===== config.mk =====
export PLATFORM = ihp-sg13g2
export DESIGN_NAME = rd_monitor
export DESIGN_NICKNAME = d
export VERILOG_FILES = /design/src/rtl/rd_monitor.sv
export SDC_FILE = /design/constraint.sdc
export NUM_CORES = 1
export LEC_CHECK = 0
export BUFFER_PORTS_ARGS = -buffer_cell sg13g2_buf_2
export CORE_ASPECT_RATIO = 0.8
export CORE_MARGIN = 17
export CORE_UTILIZATION = 40
export DETAILED_ROUTE_END_ITERATION = 8
export PLACE_DENSITY = 0.69
export SYNTH_ARGS = -nofsm -noshare
export SYNTH_HDL_FRONTEND = slang
export SYNTH_SLANG_ARGS = --single-unit
export TNS_END_PERCENT = 100

===== constraint.sdc =====
create_clock -name clk -period 1.7 [get_ports clk]
set_input_delay 0 -clock clk [delete_from_list [all_inputs] [get_ports clk]]
set_output_delay 0 -clock clk [all_outputs]
set_load 0.01 [all_outputs]

===== src/rtl/rd_monitor.sv =====
// Running-disparity tracker and checker for 8b/10b encoder output.
// Chains RD across LANES symbols per beat, flags sign/magnitude errors and tracks sync.
module rd_monitor #(
  parameter int SYM_W     = 10,
  parameter int LANES     = 1,
  parameter int CNT_W     = 16,
  parameter int ERR_LIMIT = 4
) (
  input  logic                   clk,
  input  logic                   reset,
  input  logic                   startin,
  input  logic                   cnt_clr,
  input  logic [LANES*SYM_W-1:0] dataout,
  input  logic                   pushout,
  output logic                   RDout,
  output logic                   rd_locked,
  output logic                   disp_err,
  output logic [LANES-1:0]       err_lanes,
  output logic [CNT_W-1:0]       err_count,
  output logic                   sync_lost
);

  localparam int OW    = $clog2(SYM_W + 1);
  localparam int NW    = $clog2(LANES + 1);
  localparam int SUM_W = ((CNT_W > NW) ? CNT_W : NW) + 1;

  localparam logic [OW-1:0] HALF   = OW'(SYM_W / 2);
  localparam logic [OW-1:0] HALF_P = OW'(SYM_W / 2 + 1);
  localparam logic [OW-1:0] HALF_N = OW'(SYM_W / 2 - 1);

  localparam logic [7:0] LIMIT = 8'(ERR_LIMIT);
  localparam logic [SUM_W-1:0] CNT_MAX = SUM_W'({CNT_W{1'b1}});

  localparam logic [0:0] UNSYNC = 1'b0;
  localparam logic [0:0] SYNC   = 1'b1;

  logic [0:0]       state;
  logic [7:0]       consec;
  logic             rd_next;
  logic             sync_next;
  logic [LANES-1:0] mask;
  logic [NW-1:0]    err_num;
  logic [SUM_W-1:0] sum;

  // Lane chain: each lane sees the RD and sync status left by the previous lane.
  always_comb begin
    logic [SYM_W-1:0] sym;
    logic [OW-1:0]    ones;
    logic             pos;
    logic             neg;
    logic             zero;
    rd_next   = RDout;
    sync_next = (state == SYNC);
    mask      = '0;
    err_num   = '0;
    sym       = '0;
    ones      = '0;
    pos       = 1'b0;
    neg       = 1'b0;
    zero      = 1'b0;
    for (int k = 0; k < LANES; k++) begin
      sym  = dataout[k*SYM_W +: SYM_W];
      ones = '0;
      for (int b = 0; b < SYM_W; b++) begin
        ones = ones + OW'(sym[b]);
      end
      pos  = (ones == HALF_P);
      neg  = (ones == HALF_N);
      zero = (ones == HALF);
      if (!sync_next) begin
        if (pos || neg) begin
          rd_next   = pos;
          sync_next = 1'b1;
        end
      end else if (!(pos || neg || zero)) begin
        mask[k] = 1'b1;
      end else if (pos || neg) begin
        // A disparity matching the current RD is a sign error; RD snaps to sign(d) either way.
        if (pos == rd_next) begin
          mask[k] = 1'b1;
        end
        rd_next = pos;
      end
    end
    for (int k = 0; k < LANES; k++) begin
      err_num = err_num + NW'(mask[k]);
    end
  end

  always_comb begin
    sum = (cnt_clr ? '0 : SUM_W'(err_count)) + SUM_W'(err_num);
  end

  always_ff @(posedge clk) begin
    if (reset) begin
      state     <= UNSYNC;
      consec    <= '0;
      RDout     <= 1'b0;
      disp_err  <= 1'b0;
      err_lanes <= '0;
      err_count <= '0;
      sync_lost <= 1'b0;
    end else begin
      disp_err  <= 1'b0;
      err_lanes <= '0;
      sync_lost <= 1'b0;
      if (cnt_clr) begin
        err_count <= '0;
      end
      if (startin) begin
        state  <= SYNC;
        RDout  <= 1'b0;
        consec <= '0;
      end else if (pushout) begin
        RDout     <= rd_next;
        state     <= sync_next ? SYNC : UNSYNC;
        disp_err  <= |mask;
        err_lanes <= mask;
        err_count <= (sum > CNT_MAX) ? CNT_MAX[CNT_W-1:0] : sum[CNT_W-1:0];
        if (|mask) begin
          if (consec + 8'd1 >= LIMIT) begin
            state     <= UNSYNC;
            sync_lost <= 1'b1;
            consec    <= '0;
          end else begin
            consec <= consec + 8'd1;
          end
        end else if (sync_next) begin
          consec <= '0;
        end
      end
    end
  end

  assign rd_locked = (state == SYNC);

endmodule


===== ihp-sg13g2_excerpts/config.mk =====
# From ihp-sg13g2/config.mk (excerpt)
# The design's config.mk overrides what is set with ?=.
export DONT_USE_CELLS += \
sg13g2_lgcp_1 \
sg13g2_sighold \
sg13g2_slgcp_1 \
sg13g2_dfrbp_2
export CORE_MARGIN ?= 17.5
export PLACE_DENSITY ?= 0.65
export MIN_ROUTING_LAYER    ?= Metal2
export MAX_ROUTING_LAYER    ?= Metal5

===== ihp-sg13g2_excerpts/tech.lef =====
# From ihp-sg13g2/lef/sg13g2_tech.lef (excerpt)
LAYER Metal2
  TYPE ROUTING ;
  DIRECTION VERTICAL ;
  PITCH 0.48 ;
  WIDTH 0.20 ;
END Metal2
LAYER Metal3
  TYPE ROUTING ;
  DIRECTION HORIZONTAL ;
  PITCH 0.42 ;
  WIDTH 0.20 ;
END Metal3
LAYER Metal4
  TYPE ROUTING ;
  DIRECTION VERTICAL ;
  PITCH 0.48 ;
  WIDTH 0.20 ;
END Metal4
LAYER Metal5
  TYPE ROUTING ;
  DIRECTION HORIZONTAL ;
  PITCH 0.42 ;
  WIDTH 0.20 ;
END Metal5
# From ihp-sg13g2/lef/sg13g2_stdcell.lef (excerpt)
SITE CoreSite
  CLASS CORE ;
  SIZE 0.48 BY 3.78 ;
END CoreSite

===== ihp-sg13g2_excerpts/setRC.tcl =====
# From ihp-sg13g2/setRC.tcl (excerpt)
# kohm/um and pF/um, for estimates until the routed wires are extracted.
set_layer_rc -layer Metal2 -resistance 2.53519E-03 -capacitance 1.69121E-04
set_layer_rc -layer Metal3 -resistance 1.54329E-03 -capacitance 1.82832E-04
set_layer_rc -layer Metal4 -resistance 6.31424E-04 -capacitance 1.66454E-04
set_layer_rc -layer Metal5 -resistance 6.84051E-04 -capacitance 8.57431E-05
set_wire_rc -signal -resistance 2.07259E-03 -capacitance 1.73072E-04
set_wire_rc -clock -resistance 2.48603E-03 -capacitance 1.44812E-04

===== ihp-sg13g2_excerpts/cells.lib =====
/* Parts of the Liberty data used for synthesis and timing (excerpt, values as in the source). It
   holds, for a selection of cell families, the type with the most instances after synthesis of run
   1. Some cells of the worst setup path after layout of run 1 are included. Delay tables are given
   for some arcs of that path. Other cells, attributes and tables are omitted. */
/* ihp-sg13g2/lib/sg13g2_stdcell_typ_1p20V_25C.lib */
library (sg13g2_stdcell_typ_1p20V_25C) {
  delay_model : table_lookup;
  capacitive_load_unit (1,pf);
  leakage_power_unit : "1pW";
  time_unit : "1ns";
  voltage_unit : "1V";
  nom_temperature : 25;
  nom_voltage : 1.2;
  operating_conditions (sg13g2_stdcell_typ_1p20V_25C) {
    process : 1;
    temperature : 25;
    voltage : 1.2;
  }
  lu_table_template (TIMING_DELAY_7x7ds1) {
    variable_1 : input_net_transition;
    variable_2 : total_output_net_capacitance;
  }
  cell (sg13g2_dfrbpq_1) {
    area : 48.9888;
    cell_leakage_power : 510.516;
    pin (Q) {
      direction : "output";
      function : "IQ";
    }
    pin (CLK) {
      direction : "input";
      capacitance : 0.00276968;
      rise_capacitance : 0.00296935;
      fall_capacitance : 0.00253673;
    }
    pin (D) {
      direction : "input";
      capacitance : 0.00141962;
      rise_capacitance : 0.00140953;
      fall_capacitance : 0.00142972;
    }
    pin (RESET_B) {
      direction : "input";
      capacitance : 0.00508666;
      rise_capacitance : 0.00509659;
      fall_capacitance : 0.00507838;
    }
    ff (IQ,IQN) {
      clear : "RESET_B'";
      clocked_on : "CLK";
      next_state : "D";
    }
  }
  cell (sg13g2_nand2_1) {
    area : 7.2576;
    cell_leakage_power : 81.2456;
    pin (Y) {
      direction : "output";
      function : "!(A*B)";
    }
    pin (A) {
      direction : "input";
      capacitance : 0.00288593;
      rise_capacitance : 0.00292764;
      fall_capacitance : 0.00284422;
    }
    pin (B) {
      direction : "input";
      capacitance : 0.00297812;
      rise_capacitance : 0.00309603;
      fall_capacitance : 0.0028602;
    }
  }
  cell (sg13g2_nand2_2) {
    area : 10.8864;
    pin (Y) {
      direction : "output";
      function : "!(A*B)";
      timing () {
        related_pin : "B";
        timing_sense : negative_unate;
        timing_type : combinational;
        cell_fall (TIMING_DELAY_7x7ds1) {
          index_1 ("0.0186, 0.0966, 0.174, 0.3294, 0.6408, 1.263, 2.5074");
          index_2 ("0.001, 0.0468, 0.078, 0.1296, 0.216, 0.36, 0.6");
          values ( \
            "0.0335398, 0.133185, 0.199677, 0.309473, 0.493418, 0.799786, 1.31017", \
            "0.0573555, 0.170153, 0.237361, 0.347459, 0.53152, 0.838136, 1.34871", \
            "0.0707263, 0.201703, 0.271956, 0.383336, 0.567648, 0.874229, 1.38559", \
            "0.0874377, 0.253501, 0.332187, 0.450887, 0.638709, 0.946017, 1.45676", \
            "0.109149, 0.33448, 0.431088, 0.567201, 0.771483, 1.08904, 1.60204", \
            "0.141235, 0.454795, 0.580609, 0.752435, 0.993675, 1.34648, 1.8855", \
            "0.190172, 0.620193, 0.797667, 1.02807, 1.33693, 1.76615, 2.37824" \
          );
        }
      }
    }
    pin (A) {
      direction : "input";
      capacitance : 0.00559162;
      rise_capacitance : 0.00568422;
      fall_capacitance : 0.00549903;
    }
    pin (B) {
      direction : "input";
      capacitance : 0.00571313;
      rise_capacitance : 0.00595231;
      fall_capacitance : 0.00547395;
    }
  }
  cell (sg13g2_o21ai_1) {
    area : 9.072;
    cell_leakage_power : 126.64;
    pin (Y) {
      direction : "output";
      function : "!((A1+A2)*B1)";
      timing () {
        related_pin : "A1";
        timing_sense : negative_unate;
        timing_type : combinational;
        cell_fall (TIMING_DELAY_7x7ds1) {
          index_1 ("0.0186, 0.0966, 0.174, 0.3294, 0.6408, 1.263, 2.5074");
          index_2 ("0.001, 0.0234, 0.039, 0.0648, 0.108, 0.18, 0.3");
          values ( \
            "0.0463427, 0.141384, 0.206096, 0.312835, 0.491527, 0.788969, 1.28459", \
            "0.0732122, 0.176555, 0.241735, 0.348663, 0.527427, 0.824863, 1.32033", \
            "0.089886, 0.206298, 0.274053, 0.382101, 0.560917, 0.858647, 1.35448", \
            "0.11147, 0.254549, 0.329951, 0.444608, 0.626838, 0.925009, 1.42063", \
            "0.137592, 0.328458, 0.419869, 0.550991, 0.749079, 1.05726, 1.55546", \
            "0.166737, 0.433131, 0.552685, 0.716619, 0.949946, 1.29328, 1.81636", \
            "0.199399, 0.565233, 0.732938, 0.954609, 1.25187, 1.66783, 2.264" \
          );
        }
      }
    }
    pin (A1) {
      direction : "input";
      capacitance : 0.00337155;
      rise_capacitance : 0.00346418;
      fall_capacitance : 0.00327892;
    }
    pin (A2) {
      direction : "input";
      capacitance : 0.0033406;
      rise_capacitance : 0.00352754;
      fall_capacitance : 0.00315366;
    }
    pin (B1) {
      direction : "input";
      capacitance : 0.00320963;
      rise_capacitance : 0.00329962;
      fall_capacitance : 0.00311964;
    }
  }
}

### Cells and area after synthesis of run 1, for the excerpt's cell types

Cells by type:

| cell type | number | area (um^2) |
|---|---|---|
| nand2_1 | 27 | 196.0 |
| dfrbpq_1 | 22 | 1,077.8 |
| o21ai_1 | 18 | 163.3 |
| other types (26) | 179 | 1,830.6 |
| total | 246 | 3,267.6 |

### Slew, load and delay along the final worst setup path of run 1

Extracted parasitics: loads include the wires, and delays are computed at the effective capacitance, not at the whole load.

| launch | value |
|---|---|
| kind | in2reg |
| arrival at the input port | 0.0000 ns |

Arc by arc:

| cell type | arc | edges | input wire delay (ns) | input transition (ns) | fanout | load capacitance (pF) | arc delay (ns) |
|---|---|---|---|---|---|---|---|
| buf_16 | A -> X | fall -> fall | 0.0004 | 0.0008 | 2 | 0.0105 | 0.0563 |
| xnor2_1 | A -> Y | fall -> rise | 0.0000 | 0.0174 | 2 | 0.0088 | 0.0998 |
| xnor2_1 | B -> Y | rise -> rise | 0.0000 | 0.0981 | 4 | 0.0194 | 0.1915 |
| buf_2 | A -> X | rise -> rise | 0.0004 | 0.1880 | 2 | 0.0106 | 0.1363 |
| a21oi_2 | A2 -> Y | rise -> fall | 0.0000 | 0.0395 | 2 | 0.0104 | 0.0686 |
| or3_1 | A -> X | fall -> fall | 0.0001 | 0.0668 | 2 | 0.0077 | 0.1720 |
| o21ai_1 | A2 -> Y | fall -> rise | 0.0001 | 0.0468 | 2 | 0.0117 | 0.1453 |
| nand2_2 | B -> Y | rise -> fall | 0.0002 | 0.1467 | 2 | 0.0112 | 0.0936 |
| buf_1 | A -> X | fall -> fall | 0.0001 | 0.0567 | 1 | 0.0045 | 0.0775 |
| a221oi_1 | A1 -> Y | fall -> rise | 0.0000 | 0.0250 | 2 | 0.0085 | 0.1764 |
| o21ai_1 | A1 -> Y | rise -> fall | 0.0001 | 0.1696 | 1 | 0.0037 | 0.1028 |
| o21ai_1 | B1 -> Y | fall -> rise | 0.0000 | 0.0577 | 2 | 0.0134 | 0.0864 |
| buf_8 | A -> X | rise -> rise | 0.0001 | 0.1632 | 8 | 0.0467 | 0.1332 |
| buf_1 | A -> X | rise -> rise | 0.0005 | 0.0411 | 1 | 0.0045 | 0.0695 |
| nand3_1 | B -> Y | rise -> fall | 0.0000 | 0.0286 | 1 | 0.0049 | 0.0802 |
| a221oi_1 | A1 -> Y | fall -> rise | 0.0000 | 0.0834 | 1 | 0.0023 | 0.1422 |

| at the end point | value |
|---|---|
| arrival | 1.8338 ns |
| data required time | 1.7573 ns |
| path slack | -0.0765 ns |

==> impl_metrics.env, run 1 <==
export IMPL_grt_max_degree=9
export IMPL_netlist_instances=246
export IMPL_layout_common_cells="61 x buf_1, 46 x buf_2, 23 x nand2_1, 22 x dfrbpq_1, 22 x tiehi"
export IMPL_root_buffer="buf_4"
export IMPL_fmax_mhz=563
export IMPL_synthXorXnorAreaFrac_pct=4.89
export IMPL_wl_metal3_mm=3.16
export IMPL_ctsHtreeMaxLevel=2
export IMPL_stdcell_area_um2=4540
export IMPL_grt_pass1_vias=2088
export IMPL_worstSetupPathType="input pin to flop"
export IMPL_grt_setup_unrepaired="true"
export IMPL_cp_slowest_cell="xnor2_1"
export IMPL_gp_congestion=0.496
export IMPL_setup_violations_final=19
export IMPL_hold_start="startin"
export IMPL_dr_first_iter_drc_count=114
export IMPL_areaGrowthSynthToFinish_pct=39.0
export IMPL_synth_cell_area_um2=3270
export IMPL_fin_skew_ns=0.00647
export IMPL_worstRegToRegCells=11
export IMPL_preCtsSetupSlack_ns=-0.276
export IMPL_numPortBuffers=35
export IMPL_cts_buffer_depth=2
export IMPL_crit_required_ns=1.76
export IMPL_via_count=2069
export IMPL_wl_mm=7.20
export IMPL_min_period_ns=1.78
export IMPL_final_common_cell="buf_1"
export IMPL_startpoint_type="input pin"
export IMPL_cts_tree="done"
export IMPL_first_pass_iters=4
export IMPL_antenna_found_initial=0
export IMPL_dpl_cell_area_um2=4160
export IMPL_die_area_um2=15500
export IMPL_p_leak_nw=211
export IMPL_peakVddDrop_uv=2230
export IMPL_min_to="RDout"
export IMPL_worstPathArrival_ns=1.83
export IMPL_r2r_start="err_count[7]"
export IMPL_diodes=0
export IMPL_n_fill_cell=445
export IMPL_slew_viol_final=0
export IMPL_synth_seq_cells=22
export IMPL_postRouteAntennaNets=0
export IMPL_drv_fanout=0
export IMPL_critical_path_max_stage_delay_ns=0.19
export IMPL_hold_class="input pin to flop"
export IMPL_clk_pin_slew_worst_paths_ns=0.05
export IMPL_cts_sinks=22
export IMPL_layout_setup_ws_ns=-0.0765
export IMPL_fp_dieH_um=115
export IMPL_synth_simple_gate_area_share_pct=38.6
export IMPL_cts_buffers=5
export IMPL_viasPerCell=5.46
export IMPL_tap_cells=0
export IMPL_finalHoldViolCount=0
export IMPL_nNetsFinal=394
export IMPL_drive_gt1_share_pct=18.5
export IMPL_power_density_nw_per_um2=284
export IMPL_syn_area_per_cell_um2=13.3
export IMPL_synthMuxAreaShare_pct=3.89
export IMPL_grt_pass1_wl_mm=11.8
export IMPL_routedWlPerCell_um=19.0
export IMPL_drc=0
export IMPL_max_cap_violations=0
export IMPL_insertion_delay_ns=0.19
export IMPL_initial_core_util_pct=43.1
export IMPL_num_rows=20
export IMPL_rrSetupSlack_ns=0.08
export IMPL_cp_max_fo=8
export IMPL_core_um2=7580
export IMPL_fin_hold_ws_ns=0.0477
export IMPL_fin_tns_setup_ns=-0.716
export IMPL_hold_path_depth=3
export IMPL_synth_compound_area_share_pct=15.2
export IMPL_violations="negative setup slack"
export IMPL_dp_hpwl_mm=5.57
export IMPL_fin_crit_sh_pct=104
export IMPL_yosysSeqAreaShare_pct=33.0
export IMPL_synth_distinct_cells=29
export IMPL_synth_comb_area_leader="simple AND/OR/NAND/NOR gates"
export IMPL_worst_pin_slew_ns=0.336
export IMPL_cp_cell_sequence="buf_16, xnor2_1, xnor2_1, buf_2, a21oi_2, or3_1, o21ai_1, nand2_2, buf_1, a221oi_1, o21ai_1, o21ai_1, buf_8, buf_1, nand3_1, a221oi_1"
export IMPL_status="complete, but fails checks"
export IMPL_cp_end_kind="flop"
export IMPL_metal2_length_mm=3.87
export IMPL_worstReg2RegEnd="err_count[2]"
export IMPL_fin_util_pct=59.9
export IMPL_gr_usage_all_layers_pct=6.49
export IMPL_max_slew_margin_pct=86.6
export IMPL_ys_warn_count=1
export IMPL_wl_metal4_um=171
export IMPL_cp_common_cell="o21ai_1"
export IMPL_overflow=0
export IMPL_die_w_um=135
export IMPL_pin_count=36
-- sequential cells by signal (all words and copies together) (netlist names) --
register and cells:
RDout 1, consec 2, err_count 16, err_lanes 1, rd_locked 1, sync_lost 1
-- worst max path at each step --
stage                     to        from
5_1_grt        err_count[14]  dataout[5]
3_5_place_dp   err_count[12]  dataout[5]
6_report       err_count[14]  dataout[5]
2_1_floorplan  err_count[13]  dataout[5]
3_3_place_gp    err_count[0]  dataout[5]
4_1_cts        err_count[12]  dataout[7]
-- worst max-delay path: cells and delay by family --
kind	cells	cell delay, ns
and+or+nand+nor	3	0.34
AOI/OAI and AO/OA	6	0.73
buffers and inverters	5	0.48
xor gates and xnor gates	2	0.29
-- per-stage QoR --
| stage | instances | power, mW |
|---|---|---|
| 3_3_place_gp | 353 | 0.998 |
| 4_1_cts | 368 | 1.26 |
| 3_5_place_dp | 353 | 1.00 |
| 5_1_grt | 379 | 1.35 |
| 6_report | 379 | 1.29 |
| 2_1_floorplan | 267 | 0.884 |
-- timing repair --
action                                  in CTS  in global routing
endpoints found under the hold margin        1                  0
endpoints found under the setup margin      19                 21
setup buffers                                7                 12
hold buffers                                 1                  0
pin swaps                                   12                 21
resized for setup                            6                 17
-- area by class of cell --
| type | count | area (µm²) | share of cell area (%) |
|---|---|---|---|
| repair buffers | 114 | 1060 | 23.4 |
| clock buffers | 5 | 72.6 | 1.60 |
| inverters | 11 | 59.9 | 1.32 |
| multi-input cells | 203 | 2100 | 46.2 |
| clock inverters | 2 | 10.9 | 0.240 |
| tie cells | 22 | 160 | 3.51 |
| flip-flops and latches | 22 | 1080 | 23.7 |
-- synthesized netlist by cell type --
| cell type | n | area (µm²) |
|---|---|---|
| nand2_1 | 27 | 196 |
| dfrbpq_1 | 22 | 1080 |
| o21ai_1 | 18 | 163 |
| a21oi_1 | 15 | 136 |
| nand2b_1 | 15 | 136 |
| nand3_1 | 15 | 136 |
| nor2_1 | 13 | 94.3 |
| and2_1 | 12 | 109 |
| nor3_1 | 12 | 109 |
| inv_1 | 11 | 59.9 |
| nand4_1 | 10 | 109 |
| nor2b_1 | 9 | 81.6 |
| a221oi_1 | 8 | 116 |
| mux2_1 | 7 | 127 |
| nand3b_1 | 7 | 88.9 |
| xnor2_1 | 7 | 102 |
| buf_1 | 5 | 36.3 |
| a22oi_1 | 4 | 43.4 |
| or2_1 | 4 | 36.3 |
| or3_1 | 4 | 50.8 |
| xor2_1 | 4 | 58.1 |
| a21o_1 | 3 | 38.1 |
| and3_1 | 3 | 38.1 |
| buf_2 | 3 | 27.2 |
| or4_1 | 3 | 43.5 |
| nor4_1 | 2 | 21.8 |
| buf_4 | 1 | 14.5 |
| nor2_2 | 1 | 10.9 |
| tiehi | 1 | 7.26 |
-- logic make-up after synthesis --
kind of cell,count (synthesis)
and+or+nand+nor,137
AOI/OAI and AO/OA,48
DFF,22
buffers and inverters,20
xor gates and xnor gates,11
muxes,7
other,1
-- routing by layer --
metal,vias up,part of all wire [%],global-route usage [%]
Metal1,1132,-,-
Metal2,902,54,16.1
Metal3,35,44,10.6
Metal4,0,2.4,0
Metal5,-,0,0
-- where the power goes --
group | total, mW | internal, mW | switching [mW]
Sequential | 0.712 | 0.707 | 0.00552
Clock | 0.231 | 0.112 | 0.118
Combinational | 0.349 | 0.175 | 0.174
(Power assumes the default switching activity.)
==> run 2, diff against run 1 <==
--- a/config.mk
+++ b/config.mk
@@ -10,7 +10,7 @@
 export CORE_MARGIN = 17
 export CORE_UTILIZATION = 40
 export DETAILED_ROUTE_END_ITERATION = 8
-export PLACE_DENSITY = 0.69
+export PLACE_DENSITY = 0.67
 export SYNTH_ARGS = -nofsm -noshare
 export SYNTH_HDL_FRONTEND = slang
 export SYNTH_SLANG_ARGS = --single-unit
==> constraint.sdc (replaced) <==
create_clock -name clk -period 2.3 [get_ports clk]
set_input_delay 0 -clock clk [delete_from_list [all_inputs] [get_ports clk]]
set_output_delay 0 -clock clk [all_outputs]
set_load 0.01 [all_outputs]
==> impl_metrics.env, run 2 (same netlist as run 1, synthesis figures left out) <==
export IMPL_status="completed"
export IMPL_metal2_length_mm=3.26
export IMPL_drc=0
export IMPL_overflow=0
export IMPL_final_common_cell="buf_2"
export IMPL_critical_path_max_stage_delay_ns=0.24
export IMPL_routedWlPerCell_um=19.9
export IMPL_postRouteAntennaNets=0
export IMPL_gp_congestion=0.472
export IMPL_viasPerCell=5.76
export IMPL_fin_crit_sh_pct=84.3
export IMPL_cts_setup_buffers=0
export IMPL_drv_fanout=0
export IMPL_startpoint_type="input pin"
export IMPL_crit_required_ns=2.36
export IMPL_wl_metal4_um=107
export IMPL_worstRegToRegCells=10
export IMPL_antenna_found_initial=0
export IMPL_stdcell_area_um2=3860
export IMPL_wl_metal3_mm=2.89
export IMPL_worstPathArrival_ns=2.00
export IMPL_peakVddDrop_uv=2440
export IMPL_cp_slowest_cell="xnor2_1"
export IMPL_top_register="err_count"
export IMPL_grt_max_degree=9
export IMPL_first_pass_iters=4
export IMPL_dpl_cell_area_um2=3760
export IMPL_p_leak_nw=247
export IMPL_cts_buffers=5
export IMPL_fp_dieH_um=115
export IMPL_areaGrowthSynthToFinish_pct=18.2
export IMPL_cts_buffer_depth=2
export IMPL_nNetsFinal=330
export IMPL_cts_sinks=22
export IMPL_fmax_mhz=516
export IMPL_max_slew_margin_pct=90.2
export IMPL_top_layer="Metal5"
export IMPL_grt_pass1_wl_mm=10.4
export IMPL_top_regs="err_count: 16 flops, consec: 2 flops"
export IMPL_fin_util_pct=50.9
export IMPL_cts_tree="done"
export IMPL_dp_hpwl_mm=5.13
export IMPL_pin_count=36
export IMPL_largest_reg_flops=16
export IMPL_num_rows=20
export IMPL_numPortBuffers=35
export IMPL_drive_gt1_share_pct=13.3
export IMPL_cp_max_fo=8
export IMPL_finalHoldViolCount=0
export IMPL_worstSetupPathType="input pin to flop"
export IMPL_fin_skew_ns=0.00174
export IMPL_cp_common_cell="xnor2_1"
export IMPL_max_cap_violations=0
export IMPL_via_count=1815
export IMPL_die_w_um=135
export IMPL_root_buffer="buf_4"
export IMPL_diodes=0
export IMPL_fin_tns_setup_ns=0
export IMPL_insertion_delay_ns=0.19
export IMPL_tap_cells=0
export IMPL_initial_core_util_pct=43.1
export IMPL_power_density_nw_per_um2=225
export IMPL_gr_usage_all_layers_pct=5.85
export IMPL_dr_first_iter_drc_count=98
export IMPL_hold_class="input pin to flop"
export IMPL_min_period_ns=1.94
export IMPL_die_area_um2=15500
export IMPL_setup_violations_final=0
export IMPL_n_fill_cell=460
export IMPL_cp_cell_sequence="buf_2, xnor2_1, xnor2_1, xnor2_1, nor2_2, or2_1, a221oi_1, xnor2_1, xor2_1, o21ai_1, buf_2, buf_1, nand3b_1, nand4_1"
export IMPL_cp_end_kind="flop"
export IMPL_ctsHtreeMaxLevel=2
export IMPL_worst_pin_slew_ns=0.247
export IMPL_core_um2=7580
export IMPL_layout_common_cells="36 x buf_2, 27 x nand2_1, 22 x dfrbpq_1, 22 x tiehi, 18 x o21ai_1"
export IMPL_grt_pass1_vias=1795
export IMPL_wl_mm=6.26
export IMPL_grt_setup_unrepaired="false"
export IMPL_slew_viol_final=0
export IMPL_hold_path_depth=3
export IMPL_clk_pin_slew_worst_paths_ns=0.04
run 2: cell type report:
cell class | count | area (µm²) | area share [%]
clock buffer | 5 | 72.6 | 1.88
clock inverter | 2 | 10.9 | 0.282
inverter | 11 | 59.9 | 1.55
multi-input combinational | 203 | 2040 | 52.9
sequential | 22 | 1080 | 27.9
tie | 22 | 160 | 4.13
timing repair buffer | 50 | 437 | 11.3
run 2: critical path: cells and delay by family:
family                 cells  cell delay (ns)
AO/OA/AOI/OAI              2             0.33
buffers and inverters      3             0.37
AND/OR/NAND/NOR            4             0.43
XOR/XNOR                   5             0.88
run 2: where the power goes:
| part | switching, mW | internal [mW] |
|---|---|---|
| clock | 0.0875 | 0.0828 |
| sequential | 0.00386 | 0.522 |
| combinational | 0.102 | 0.0704 |
| total | 0.194 | 0.676 |
run 2: per-stage QoR:
stage                     hold WS [ns]  setup WS (ns)  power (mW)  instances
after floorplan                  0.105          0.487       0.653        267
after global routing            0.0275         0.0583       0.916        315
final                           0.0375          0.362       0.869        315
after global placement           0.203          0.241       0.701        307
after CTS                       0.0263          0.371       0.875        315
after detailed placement         0.202          0.165       0.703        307
run 2: timing repair:
item	CTS	global route
hold endpoints to repair	1	0
gates resized for setup	0	0
endpoints found under the setup margin	0	0
hold buffers	1	0
run 2: final timing paths:
kind,start,endpoint,slack [ns]
worst min register to register,consec[1],consec[1],0.33
worst max-delay path,dataout[7],err_count[3],0.36
worst max register to register,err_count[6],err_count[12],0.50
worst min-delay path,startin,rd_locked,0.04
run 2: per-layer routing:
layer | up-vias | global-route usage (%)
Metal1 | 1007 | -
Metal3 | 22 | 9.85
Metal4 | 2 | 0
Metal5 | - | 0
Metal2 | 784 | 14.0
